[config.mk]
export PLATFORM = ihp-sg13g2
export DESIGN_NAME = axi4_lite_master
export DESIGN_NICKNAME = d
export VERILOG_FILES = /design/src/rtl/axi4_lite_pkg.sv /design/src/rtl/axi4_lite_master.sv
export SDC_FILE = /design/constraint.sdc
export NUM_CORES = 1
export LEC_CHECK = 0
export BUFFER_PORTS_ARGS = -buffer_cell sg13g2_buf_2
export CAP_MARGIN = 5
export CORE_UTILIZATION = 52
export CTS_BUF_LIST = sg13g2_buf_2 sg13g2_buf_4 sg13g2_buf_8
export DETAILED_ROUTE_END_ITERATION = 8
export PLACE_DENSITY = 0.9
export SETUP_SLACK_MARGIN = 0.5
export SLEW_MARGIN = 10
export SYNTH_ARGS = -nofsm -noshare
export SYNTH_HDL_FRONTEND = slang
export SYNTH_SLANG_ARGS = --single-unit
[constraint.sdc]
create_clock -name ACLK -period 1.6 [get_ports ACLK]
set_input_delay 0.32 -clock ACLK [delete_from_list [all_inputs] [get_ports ACLK]]
set_output_delay 0.32 -clock ACLK [all_outputs]
set_load 0.02 [all_outputs]
[src/rtl/axi4_lite_pkg.sv]
`default_nettype none
// ============================================================================
// Module   : axi4_lite_pkg
// Purpose  : Shared constants for the AXI4-Lite master: controller state
//            encoding and AXI response codes.
// Revision : 1.0 - initial release
// ============================================================================
package axi4_lite_pkg;

  // Controller state encoding
  localparam logic [2:0] ST_IDLE  = 3'd0;
  localparam logic [2:0] ST_RADDR = 3'd1;
  localparam logic [2:0] ST_RDATA = 3'd2;
  localparam logic [2:0] ST_WRITE = 3'd3;
  localparam logic [2:0] ST_WRESP = 3'd4;

  // AXI RRESP / BRESP codes
  localparam logic [1:0] OKAY   = 2'b00;
  localparam logic [1:0] EXOKAY = 2'b01;
  localparam logic [1:0] SLVERR = 2'b10;
  localparam logic [1:0] DECERR = 2'b11;

endpackage : axi4_lite_pkg
`default_nettype wire

[src/rtl/axi4_lite_master.sv]
`default_nettype none
// ============================================================================
// Module   : axi4_lite_master
// Purpose  : Single-outstanding AXI4-Lite master. Accepts one user command
//            at a time, runs the matching read or write transaction and
//            returns the response as a one-cycle completion pulse.
// Revision : 1.0 - initial release
// ============================================================================
module axi4_lite_master
  import axi4_lite_pkg::*;
#(
  parameter int ADDRESS_WIDTH = 32,
  parameter int DATA_WIDTH    = 32
) (
  input  logic                      ACLK,
  input  logic                      ARESETN,
  // user command / response
  input  logic                      cmd_valid,
  output logic                      cmd_ready,
  input  logic                      cmd_write,
  input  logic [ADDRESS_WIDTH-1:0]  cmd_addr,
  input  logic [DATA_WIDTH-1:0]     cmd_wdata,
  input  logic [DATA_WIDTH/8-1:0]   cmd_wstrb,
  output logic                      rsp_valid,
  output logic [DATA_WIDTH-1:0]     rsp_rdata,
  output logic [1:0]                rsp_resp,
  // read address channel
  output logic [ADDRESS_WIDTH-1:0]  M_AXI_ARADDR,
  output logic                      M_AXI_ARVALID,
  input  logic                      M_AXI_ARREADY,
  // read data channel
  input  logic [DATA_WIDTH-1:0]     M_AXI_RDATA,
  input  logic [1:0]                M_AXI_RRESP,
  input  logic                      M_AXI_RVALID,
  output logic                      M_AXI_RREADY,
  // write address channel
  output logic [ADDRESS_WIDTH-1:0]  M_AXI_AWADDR,
  output logic                      M_AXI_AWVALID,
  input  logic                      M_AXI_AWREADY,
  // write data channel
  output logic [DATA_WIDTH-1:0]     M_AXI_WDATA,
  output logic [DATA_WIDTH/8-1:0]   M_AXI_WSTRB,
  output logic                      M_AXI_WVALID,
  input  logic                      M_AXI_WREADY,
  // write response channel
  input  logic [1:0]                M_AXI_BRESP,
  input  logic                      M_AXI_BVALID,
  output logic                      M_AXI_BREADY
);

  localparam int STRB_WIDTH = DATA_WIDTH / 8;

  logic [2:0]               state_q,     state_d;
  logic [ADDRESS_WIDTH-1:0] addr_q,      addr_d;
  logic [DATA_WIDTH-1:0]    wdata_q,     wdata_d;
  logic [STRB_WIDTH-1:0]    wstrb_q,     wstrb_d;
  logic                     arvalid_q,   arvalid_d;
  logic                     rready_q,    rready_d;
  logic                     awvalid_q,   awvalid_d;
  logic                     wvalid_q,    wvalid_d;
  logic                     bready_q,    bready_d;
  logic                     aw_done_q,   aw_done_d;
  logic                     w_done_q,    w_done_d;
  logic                     rsp_valid_q, rsp_valid_d;
  logic [DATA_WIDTH-1:0]    rsp_rdata_q, rsp_rdata_d;
  logic [1:0]               rsp_resp_q,  rsp_resp_d;

  logic ar_hs, r_hs, aw_hs, w_hs, b_hs;

  // Handshakes are qualified by our own registered VALID/READY flags
  assign ar_hs = arvalid_q & M_AXI_ARREADY;
  assign r_hs  = rready_q  & M_AXI_RVALID;
  assign aw_hs = awvalid_q & M_AXI_AWREADY;
  assign w_hs  = wvalid_q  & M_AXI_WREADY;
  assign b_hs  = bready_q  & M_AXI_BVALID;

  assign cmd_ready     = (state_q == ST_IDLE);
  assign rsp_valid     = rsp_valid_q;
  assign rsp_rdata     = rsp_rdata_q;
  assign rsp_resp      = rsp_resp_q;
  assign M_AXI_ARADDR  = addr_q;
  assign M_AXI_ARVALID = arvalid_q;
  assign M_AXI_RREADY  = rready_q;
  assign M_AXI_AWADDR  = addr_q;
  assign M_AXI_AWVALID = awvalid_q;
  assign M_AXI_WDATA   = wdata_q;
  assign M_AXI_WSTRB   = wstrb_q;
  assign M_AXI_WVALID  = wvalid_q;
  assign M_AXI_BREADY  = bready_q;

  // Next-state logic: every channel flag is computed here and registered
  always_comb begin
    state_d     = state_q;
    addr_d      = addr_q;
    wdata_d     = wdata_q;
    wstrb_d     = wstrb_q;
    arvalid_d   = arvalid_q;
    rready_d    = rready_q;
    awvalid_d   = awvalid_q;
    wvalid_d    = wvalid_q;
    bready_d    = bready_q;
    aw_done_d   = aw_done_q;
    w_done_d    = w_done_q;
    rsp_valid_d = 1'b0;
    rsp_rdata_d = rsp_rdata_q;
    rsp_resp_d  = rsp_resp_q;

    case (state_q)
      ST_IDLE: begin
        if (cmd_valid) begin
          addr_d  = cmd_addr;
          wdata_d = cmd_wdata;
          wstrb_d = cmd_wstrb;
          if (cmd_write) begin
            state_d   = ST_WRITE;
            awvalid_d = 1'b1;
            wvalid_d  = 1'b1;
            aw_done_d = 1'b0;
            w_done_d  = 1'b0;
          end else begin
            state_d   = ST_RADDR;
            arvalid_d = 1'b1;
          end
        end
      end
      ST_RADDR: begin
        if (ar_hs) begin
          arvalid_d = 1'b0;
          rready_d  = 1'b1;
          state_d   = ST_RDATA;
        end
      end
      ST_RDATA: begin
        if (r_hs) begin
          rready_d    = 1'b0;
          rsp_valid_d = 1'b1;
          rsp_rdata_d = M_AXI_RDATA;
          rsp_resp_d  = M_AXI_RRESP;
          state_d     = ST_IDLE;
        end
      end
      ST_WRITE: begin
        // AW and W complete independently, in either order or together
        if (aw_hs) begin
          awvalid_d = 1'b0;
          aw_done_d = 1'b1;
        end
        if (w_hs) begin
          wvalid_d = 1'b0;
          w_done_d = 1'b1;
        end
        if ((aw_done_q | aw_hs) && (w_done_q | w_hs)) begin
          aw_done_d = 1'b0;
          w_done_d  = 1'b0;
          bready_d  = 1'b1;
          state_d   = ST_WRESP;
        end
      end
      ST_WRESP: begin
        if (b_hs) begin
          bready_d    = 1'b0;
          rsp_valid_d = 1'b1;
          rsp_rdata_d = '0;
          rsp_resp_d  = M_AXI_BRESP;
          state_d     = ST_IDLE;
        end
      end
      default: begin
        state_d = ST_IDLE;
      end
    endcase
  end

  // State registers; reset abandons any in-flight transaction silently
  always_ff @(posedge ACLK or negedge ARESETN) begin
    if (!ARESETN) begin
      state_q     <= ST_IDLE;
      addr_q      <= '0;
      wdata_q     <= '0;
      wstrb_q     <= '0;
      arvalid_q   <= 1'b0;
      rready_q    <= 1'b0;
      awvalid_q   <= 1'b0;
      wvalid_q    <= 1'b0;
      bready_q    <= 1'b0;
      aw_done_q   <= 1'b0;
      w_done_q    <= 1'b0;
      rsp_valid_q <= 1'b0;
      rsp_rdata_q <= '0;
      rsp_resp_q  <= OKAY;
    end else begin
      state_q     <= state_d;
      addr_q      <= addr_d;
      wdata_q     <= wdata_d;
      wstrb_q     <= wstrb_d;
      arvalid_q   <= arvalid_d;
      rready_q    <= rready_d;
      awvalid_q   <= awvalid_d;
      wvalid_q    <= wvalid_d;
      bready_q    <= bready_d;
      aw_done_q   <= aw_done_d;
      w_done_q    <= w_done_d;
      rsp_valid_q <= rsp_valid_d;
      rsp_rdata_q <= rsp_rdata_d;
      rsp_resp_q  <= rsp_resp_d;
    end
  end

endmodule : axi4_lite_master
`default_nettype wire

==> impl_metrics.json, run 1 <==
{
  "status": "finished with violations",
  "violations": "fanout limit",
  "cts.path.max_buffers": 3,
  "drv_fanout": 1,
  "syn_nets": 469,
  "drt_first_pass_iters": 4,
  "place.gp.congestion": 0.571,
  "synthXorXnorAreaFrac_pct": 0,
  "num_vias": 4335,
  "syn-cell-area_sq_um": 8750,
  "die_h_microns": 165,
  "pre_cts_ws_ns": 0.250,
  "drtIter0Drc": 338,
  "antenna_found_initial": 0,
  "multiInputGateArea_sq_um": 2680,
  "hold_viol": 0,
  "syn_to_final_growth_pct": 56.5,
  "grt_max_degree": 17,
  "synth_cell_types": 23,
  "yosys.area_share.simple_pct": 6.68,
  "crit_type": "register to primary output",
  "fp.dieArea_sq_um": 27100,
  "via_per_inst": 6.22,
  "crit_arrival_ns": 0.87,
  "ys_ff_latch": 113,
  "worst_pin_slew_ns": 0.291,
  "insertion_delay_ns": 0.44,
  "track_usage_pct": 11.7,
  "ff_latch_area_sq_um": 5650,
  "nWellTaps": 0,
  "setup_slack_ns": 0.413,
  "numCtsBuffers": 49,
  "path_clk_slew_ns": 0.03,
  "finalMaxSlewViolations": 0,
  "ys_seq_area_share_pct": 63.3,
  "finalSetupTns_ns": 0,
  "setup_violations": 0,
  "rsz0062_at_grt": "yes",
  "cap_violations": 0,
  "ys.warnings.count": 1,
  "finalCriticalPeriod_ns": 1.19,
  "antenna_left": 0,
  "clock_tree.root_cell": "buf_4",
  "synth-compound-area-share_pct": 2.20,
  "hpwl_microns": 16700,
  "worstReg2RegStart": "state_q[1]",
  "portBuffers": 253,
  "synth_area_leaders": "dfrbpq_1 63%, mux2_1 22%, nor2b_1 3.7%",
  "final_cell_mix": "181 x buf_2, 120 x buf_8, 104 x mux2_1",
  "endpoint_kind": "primary output",
  "hold_class": "primary input to register",
  "drc": 0,
  "layout-drive-gt1-share_pct": 58.0,
  "critical_path_peak_fanout": 3,
  "start_util_pct": 54.3,
  "htree_levels": 5,
  "period_share_pct": 74.2,
  "final_common_cell": "buf_2",
  "postCtsHoldBufs": 0,
  "synth_comb_area_leader": "multiplexers",
  "cts_tree": "built",
  "die-width_microns": 165,
  "irDropWorstVdd_uv": 8790,
  "core-area_sq_um": 16100,
  "powerDensity_nw_per_um2": 1120,
  "cp.required_ns": 1.28,
  "fin_nets": 797,
  "clock-sinks": 113,
  "ios": 254,
  "yosys.area.top_type": "dfrbpq_1",
  "rows": 33,
  "slew_headroom_pct": 88.4,
  "n_fill_cell": 418,
  "cp-startpoint": "state_q[0]",
  "avgSynthCellArea_sq_um": 24.6,
  "grt_pass1_wl_microns": 34200,
  "skew_ns": 0.0196,
  "min_from": "M_AXI_AWREADY",
  "insertedDiodeCount": 0,
  "max_freq_mhz": 842,
  "muxShareOfSynthArea_pct": 21.6,
  "wire_per_inst_microns": 42.4,
  "globalRouteOverflowTotal": 0,
  "worstSetupStartpointType": "register",
  "syn_inst": 356,
  "p_leak_nw": 337,
  "grt_pass1_vias": 4070,
  "wl_microns": 29500,
  "synth_top_area_share_pct": 63.3
}
per-layer routing:
metal | wire [microns] | global-route usage [%] | vias to the layer above
Metal1 | - | - | 1953
Metal3 | 12500 | 17.5 | 213
Metal2 | 15300 | 30.6 | 2162
Metal5 | 54 | 0 | -
Metal4 | 1740 | 0 | 7
cell families after synthesis:
kind of cell           count (synthesis)
AOI/OAI and AO/OA                     20
and+or+nand+nor                       65
buffers and inverters                 54
muxes                                104
DFF                                  113
synth_stat cells:
| cell type | n |
|---|---|
| a21oi_1 | 9 |
| o21ai_1 | 7 |
| and4_1 | 1 |
| dfrbpq_1 | 113 |
| buf_8 | 2 |
| inv_1 | 4 |
| nand3_1 | 3 |
| mux2_1 | 104 |
| buf_2 | 8 |
| nor2_1 | 4 |
| nand4_1 | 2 |
| or2_1 | 1 |
| nor2b_1 | 36 |
| nand2_1 | 10 |
| and3_1 | 1 |
| a21oi_2 | 1 |
| nor3_1 | 1 |
| buf_1 | 37 |
| nor2b_2 | 2 |
| and2_1 | 3 |
| a22oi_1 | 3 |
| nand2b_1 | 1 |
| buf_16 | 3 |
worst paths after layout:
kind | end | slack (ns) | depth (start not counted)
max | cmd_ready | 0.41 | 3
min | M_AXI_AWVALID | 0.05 | 2
max reg2reg | M_AXI_ARADDR[2] | 0.47 | 6
min reg2reg | aw_done_q | 0.31 | 2
max in group asynchronous | M_AXI_ARADDR[5] | 0.91 | 3
min in group asynchronous | rsp_rdata[14] | 0.33 | 2
per-stage QoR:
| stage | util (%) | power [W] | area [sq um] | instances | hold WS [ns] |
|---|---|---|---|---|---|
| floorplan | - | 0.00858 | 8750 | 356 | 0.263 |
| global placement | 67.7 | 0.0102 | 10900 | 603 | 0.276 |
| detailed placement | 67.7 | 0.0103 | 10900 | 603 | 0.292 |
| CTS | 75.6 | 0.0131 | 12200 | 682 | 0.0439 |
| global route | 85.0 | 0.0158 | 13700 | 697 | 0.0222 |
| finish | 85.0 | 0.0153 | 13700 | 697 | 0.0532 |
final cells by class:
class                   instances  area share (%)
flip-flops and latches        113            41.3
clock inverters                15           0.597
repair buffers                327            32.1
multi-input cells             189            19.6
inverters                       4           0.159
clock buffers                  49            6.26
worst max-delay path, cell delays in order, from the launching register on:
cell and delay [ns]:
dfrbpq_2 0.20, buf_8 0.08, nor3_2 0.06, buf_2 0.12
repair_timing:
action / in CTS / in global routing
gates resized for setup: 39 / 160
endpoints found under the setup margin: 109 / 157
setup buffers: 15 / 15
pin swaps: 2 / 1
cloned: 0 / 0
where the power goes:
part | switching, W | total [W] | internal (W)
clock network | 0.00104 | 0.00255 | 0.00151
registers | 0.000936 | 0.00678 | 0.00585
logic | 0.00248 | 0.00598 | 0.00350
flip-flops by register name, indices dropped and copies added, names as in the netlist:
register / flops
M_AXI_ARADDR: 32
M_AXI_WDATA: 32
rsp_rdata: 32
M_AXI_WSTRB: 4
state_q: 3
rsp_resp: 2
M_AXI_ARVALID: 1
M_AXI_AWVALID: 1
M_AXI_BREADY: 1
M_AXI_RREADY: 1
M_AXI_WVALID: 1
aw_done_q: 1
rsp_valid: 1
w_done_q: 1
Power figures use the tool's default switching activity.
==> inputs of run 2 (changes only) <==
CORE_UTILIZATION = 48   (was 52)
PLACE_DENSITY = 0.84   (was 0.9)
clock period = 1.23 ns   (was 1.6 ns; I/O delays follow)
==> run 2 against run 1 <==
Against the previous run:
- the flow finishes with violations (fanout limit, setup timing)
- flip-flop and latch count unchanged
- register-to-register slack got worse by 0.50 ns
- global-route usage increased by 3.9 points
- utilization increased by 7.4 points
- sequential share of layout area is 6.4 points lower
- combinational power up 84%
- critical endpoint is now rsp_rdata[26]
- via count is 29% higher
- die area grew 6.5%
==> impl_metrics.json, run 2 (same netlist as run 1, synthesis figures left out) <==
{
  "grt_pass1_wl_microns": 47300,
  "crit_chain": "nor2b_2 > nor2b_2 > a21oi_2 > buf_8 > buf_4 > buf_8 > mux2_1",
  "crit_type": "register to register",
  "endpoint_kind": "register",
  "power_switching_share_pct": 30.7,
  "antenna_found_initial": 0,
  "place.gp.congestion": 0.572,
  "track_usage_pct": 15.6,
  "clock-sinks": 113,
  "postPlaceCellArea_sq_um": 11100,
  "start_util_pct": 49.2,
  "min_from": "cmd_addr[26]",
  "fp.dieArea_sq_um": 28900,
  "hold_class": "primary input to register",
  "cts_tree": "built",
  "critical_path_peak_fanout": 7,
  "skew_ns": 0.0118,
  "finalSetupTns_ns": -0.0775,
  "globalRouteOverflowTotal": 0,
  "irDropWorstVdd_uv": 12400,
  "hpwl_microns": 17000,
  "cap_violations": 0,
  "rows": 35,
  "insertion_delay_ns": 0.43,
  "p_clk_share_pct": 14.9,
  "powerDensity_nw_per_um2": 1450,
  "wire_per_inst_microns": 49.0,
  "setup_violations": 6,
  "status": "finished with violations",
  "internal_power_w": 0.0165,
  "final_cell_mix": "174 x buf_8, 147 x buf_1, 125 x buf_2",
  "final_common_cell": "buf_8",
  "pwr-share-seq_pct": 38.9,
  "max_freq_mhz": 796,
  "metal4_wirelength_microns": 4730,
  "crit_path_top_delay_cell": "dfrbpq_2",
  "nWellTaps": 0,
  "insertedDiodeCount": 0,
  "clock_tree.root_cell": "buf_4",
  "finalCriticalPeriod_ns": 1.26,
  "stdcell_count": 830,
  "wl_microns": 40700,
  "drt-metal2-wl_microns": 19400,
  "via_per_inst": 6.73,
  "dp.cells": 609,
  "setup_slack_ns": -0.0269,
  "drtIter0Drc": 654,
  "die_h_microns": 170,
  "worstReg2RegStart": "state_q[2]",
  "cts.path.max_buffers": 3,
  "core-area_sq_um": 17800,
  "portBuffers": 253,
  "grt_pass1_vias": 4925,
  "worst_pin_slew_ns": 0.305,
  "design_area_sq_um": 16400,
  "worstSetupStartpointType": "register",
  "crit_arrival_ns": 1.56,
  "violations": "fanout limit, setup timing",
  "ios": 254,
  "p_leak_nw": 351,
  "antenna_left": 0,
  "period_share_pct": 102,
  "numCtsBuffers": 49,
  "syn_to_final_growth_pct": 87.8,
  "grt_max_degree": 17,
  "p_sw_w": 0.00729,
  "wl_metal3_microns": 16300,
  "hold_viol": 0,
  "p_comb_share_pct": 46.3,
  "layout-drive-gt1-share_pct": 58.7,
  "slew_headroom_pct": 87.8,
  "drt_first_pass_iters": 5,
  "drv_fanout": 1,
  "p_total_w": 0.0237,
  "finalMaxSlewViolations": 0,
  "cp-startpoint": "state_q[2]",
  "rsz0062_at_grt": "yes",
  "cp.required_ns": 1.54,
  "path_clk_slew_ns": 0.05,
  "num_vias": 5589,
  "cpPeakStageDelay_ns": 0.23,
  "fin_nets": 930,
  "pre_cts_ws_ns": 0.0136,
  "drc": 0,
  "htree_levels": 5,
  "die-width_microns": 170
}
==> run 2: changes by cell type in the layout (fill, tap and decap cells not counted), sizes merged <==
cell | before | now
buf | 376 | 499
dlygate4sd3 | 0 | 10
==> run 2: cell type report <==
| cell class | count | area, sq um |
|---|---|---|
| timing repair buffer | 460 | 6970 |
| sequential | 113 | 5730 |
| multi-input combinational | 189 | 2760 |
| fill | 312 | 1360 |
| clock buffer | 49 | 856 |
| clock inverter | 15 | 81.6 |
| inverter | 4 | 21.8 |
==> run 2: through the flow <==
step	util [%]	hold WS, ns
CTS	89.0	0.00179
floorplan	-	0.263
global placement	62.2	0.278
finish	92.3	0.0191
global route	92.3	-0.0117
detailed placement	62.2	0.285
==> run 2: final timing paths <==
check                                    to  slack [ns]  cells past startpoint
setup / recovery              rsp_rdata[26]       -0.03                      7
hold / removal             M_AXI_ARADDR[26]        0.02                      2
setup reg to reg              rsp_rdata[26]       -0.03                      7
hold reg to reg               rsp_rdata[24]        0.34                      1
max in group asynchronous  M_AXI_ARADDR[27]        0.54                      3
min in group asynchronous  M_AXI_ARADDR[31]        0.22                      2
==> run 2: what timing repair did <==
item / CTS / global route
endpoints found under the hold margin: 2 / 8
hold buffers: 2 / 8
setup buffers: 98 / 49
endpoints found under the setup margin: 254 / 254
resized for setup: 336 / 15
pin swaps: 13 / 9
==> run 2: per-layer routing <==
metal   vias up  part of all wire, %  track usage (%)
Metal2     2839                   48             41.4
Metal4       19                   12            0.744
Metal5        -                 0.54            0.459
Metal3      520                   40             22.1
Metal1     2211                    -                -
==> run 2: critical path: cells and delay by family, from the launching register on <==
kind | cells | cell delay [ns]
AO/OA/AOI/OAI | 1 | 0.11
multiplexers | 1 | 0.13
flip-flops | 1 | 0.23
buffers and inverters | 3 | 0.29
AND/OR/NAND/NOR | 2 | 0.37
==> run 2: power by group through the flow <==
stage          Sequential (W)  Clock (W)  Combinational [W]
6_report              0.00922    0.00352             0.0110
3_3_place_gp          0.00811          0            0.00525
3_5_place_dp          0.00819          0            0.00536
5_1_grt               0.00928    0.00365             0.0113
2_1_floorplan         0.00896          0            0.00234
4_1_cts               0.00884    0.00315            0.00963
==> inputs of run 3 (changes only) <==
CORE_ASPECT_RATIO = 0.7   (was not set)
==> run 3 against run 2 <==
Against the previous run:
- the flow finishes with violations (fanout limit)
- cell area hardly changed
- first-iteration DRC count is 13% lower
- non-clock buffer count is 17 lower
- fmax is 11% higher
- global-route usage is 1.5 points lower
- via count is 8.0% lower
- register-to-register slack better by 0.12 ns
- largest cell class unchanged
==> impl_metrics.json, run 3 (same netlist as run 1, synthesis figures left out) <==
{
  "drv_fanout": 1,
  "hold_slack_ns": 0.121,
  "cts_tree": "built",
  "powerDensity_nw_per_um2": 1490,
  "wl_metal3_microns": 14600,
  "grt_max_degree": 17,
  "drt-metal2-wl_microns": 19000,
  "cap_violations": 0,
  "grt_pass1_vias": 4863,
  "hold_class": "primary input to register",
  "crit_arrival_ns": 1.31,
  "nWellTaps": 0,
  "finalMaxSlewViolations": 0,
  "ios": 254,
  "core-area_sq_um": 17600,
  "fin_util_pct": 93.2,
  "drt_first_pass_iters": 5,
  "violations": "fanout limit",
  "metal4_wirelength_microns": 2840,
  "syn_to_final_growth_pct": 87.9,
  "critical_path_peak_fanout": 8,
  "clock_tree.root_cell": "buf_8",
  "max_freq_mhz": 880,
  "setup_slack_ns": 0.0941,
  "endpoint_kind": "register",
  "rows": 29,
  "worstSetupStartpointType": "register",
  "irDropWorstVdd_uv": 22200,
  "hold_viol": 0,
  "die-width_microns": 196,
  "die_h_microns": 148,
  "cts.path.max_buffers": 3,
  "fin_nets": 913,
  "path_clk_slew_ns": 0.03,
  "hpwl_microns": 16600,
  "finalSetupTns_ns": 0,
  "via_per_inst": 6.32,
  "track_usage_pct": 14.1,
  "status": "finished with violations",
  "antenna_left": 0,
  "insertion_delay_ns": 0.30,
  "drc": 0,
  "place.gp.congestion": 0.597,
  "pre_cts_ws_ns": 0.0123,
  "p_leak_nw": 343,
  "htree_levels": 5,
  "slew_headroom_pct": 90.3,
  "portBuffers": 253,
  "num_vias": 5141,
  "fp.dieArea_sq_um": 29000,
  "antenna_found_initial": 0,
  "crit_path_top_delay_cell": "dfrbpq_2",
  "skew_ns": 0.00759,
  "clock-sinks": 113,
  "grt_pass1_wl_microns": 44000,
  "start_util_pct": 49.6,
  "globalRouteOverflowTotal": 0,
  "wl_microns": 36500,
  "rsz0062_at_grt": "yes",
  "drtIter0Drc": 567,
  "wire_per_inst_microns": 44.9,
  "cp.required_ns": 1.40,
  "crit_chain": "nor2b_1 > and2_2 > buf_2 > buf_8 > buf_16 > mux2_1",
  "period_share_pct": 92.4,
  "insertedDiodeCount": 0,
  "final_cell_mix": "213 x buf_8, 138 x buf_1, 125 x buf_2",
  "crit_type": "register to register",
  "cpPeakStageDelay_ns": 0.22,
  "dp.cells": 611,
  "final_common_cell": "buf_8",
  "setup_violations": 0,
  "layout-drive-gt1-share_pct": 59.7,
  "numCtsBuffers": 49,
  "highest_layer": "Metal5",
  "finalCriticalPeriod_ns": 1.14,
  "worst_pin_slew_ns": 0.244,
  "stdcell_count": 813
}
==> run 3: changes by cell type in the layout (fill, tap and decap cells not counted), sizes merged <==
cell | previous run | this run
buf | 499 | 492
dlygate4sd3 | 10 | 0
==> run 3: what timing repair did <==
action	CTS	global route
setup buffers	95	43
endpoints found under the setup margin	254	256
gates resized for setup	311	46
pin swaps	5	13
hold buffers	0	0
==> run 3: worst paths after layout <==
kind                               start         endpoint  slack (ns)  depth (start not counted)
min in group asynchronous        ARESETN    rsp_rdata[14]        0.22                          1
hold reg to reg            rsp_rdata[29]    rsp_rdata[29]        0.33                          1
setup reg to reg              state_q[1]  M_AXI_WDATA[24]        0.09                          6
max in group asynchronous        ARESETN     M_AXI_WVALID        0.52                          3
hold / removal              M_AXI_WREADY     M_AXI_WVALID        0.12                          2
setup / recovery              state_q[1]  M_AXI_WDATA[24]        0.09                          6
==> run 3: stage by stage <==
stage               area, sq um  power (W)
floorplan                  8880     0.0113
global placement          11000     0.0133
detailed placement        11000     0.0135
CTS                       15600     0.0225
global route              16400     0.0251
finish                    16400     0.0245
==> run 3: cell type report <==
| cell class | count | area [sq um] |
|---|---|---|
| repair buffers | 443 | 6700 |
| flip-flops and latches | 113 | 5740 |
| multi-input cells | 189 | 2730 |
| fillers | 309 | 1200 |
| clock buffers | 49 | 1160 |
| clock inverters | 15 | 81.6 |
| inverters | 4 | 23.6 |
==> run 3: per-layer routing <==
| metal | up-vias | GRT usage (%) |
|---|---|---|
| Metal2 | 2634 | 37.5 |
| Metal3 | 319 | 20.3 |
| Metal5 | - | 0.0720 |
| Metal1 | 2182 | - |
| Metal4 | 6 | 0.564 |
==> run 3: worst max-delay path, delay by kind of cell (launching register included) <==
kind / cells / cell delay (ns)
multiplexers: 1 / 0.18
AND/OR/NAND/NOR: 2 / 0.36
buffers and inverters: 3 / 0.25
flip-flops: 1 / 0.22
==> run 3: power by group <==
part	switching [W]	internal [W]
sequential	0.00139	0.00776
clock	0.00166	0.00295
combinational	0.00403	0.00670
total	0.00707	0.0174
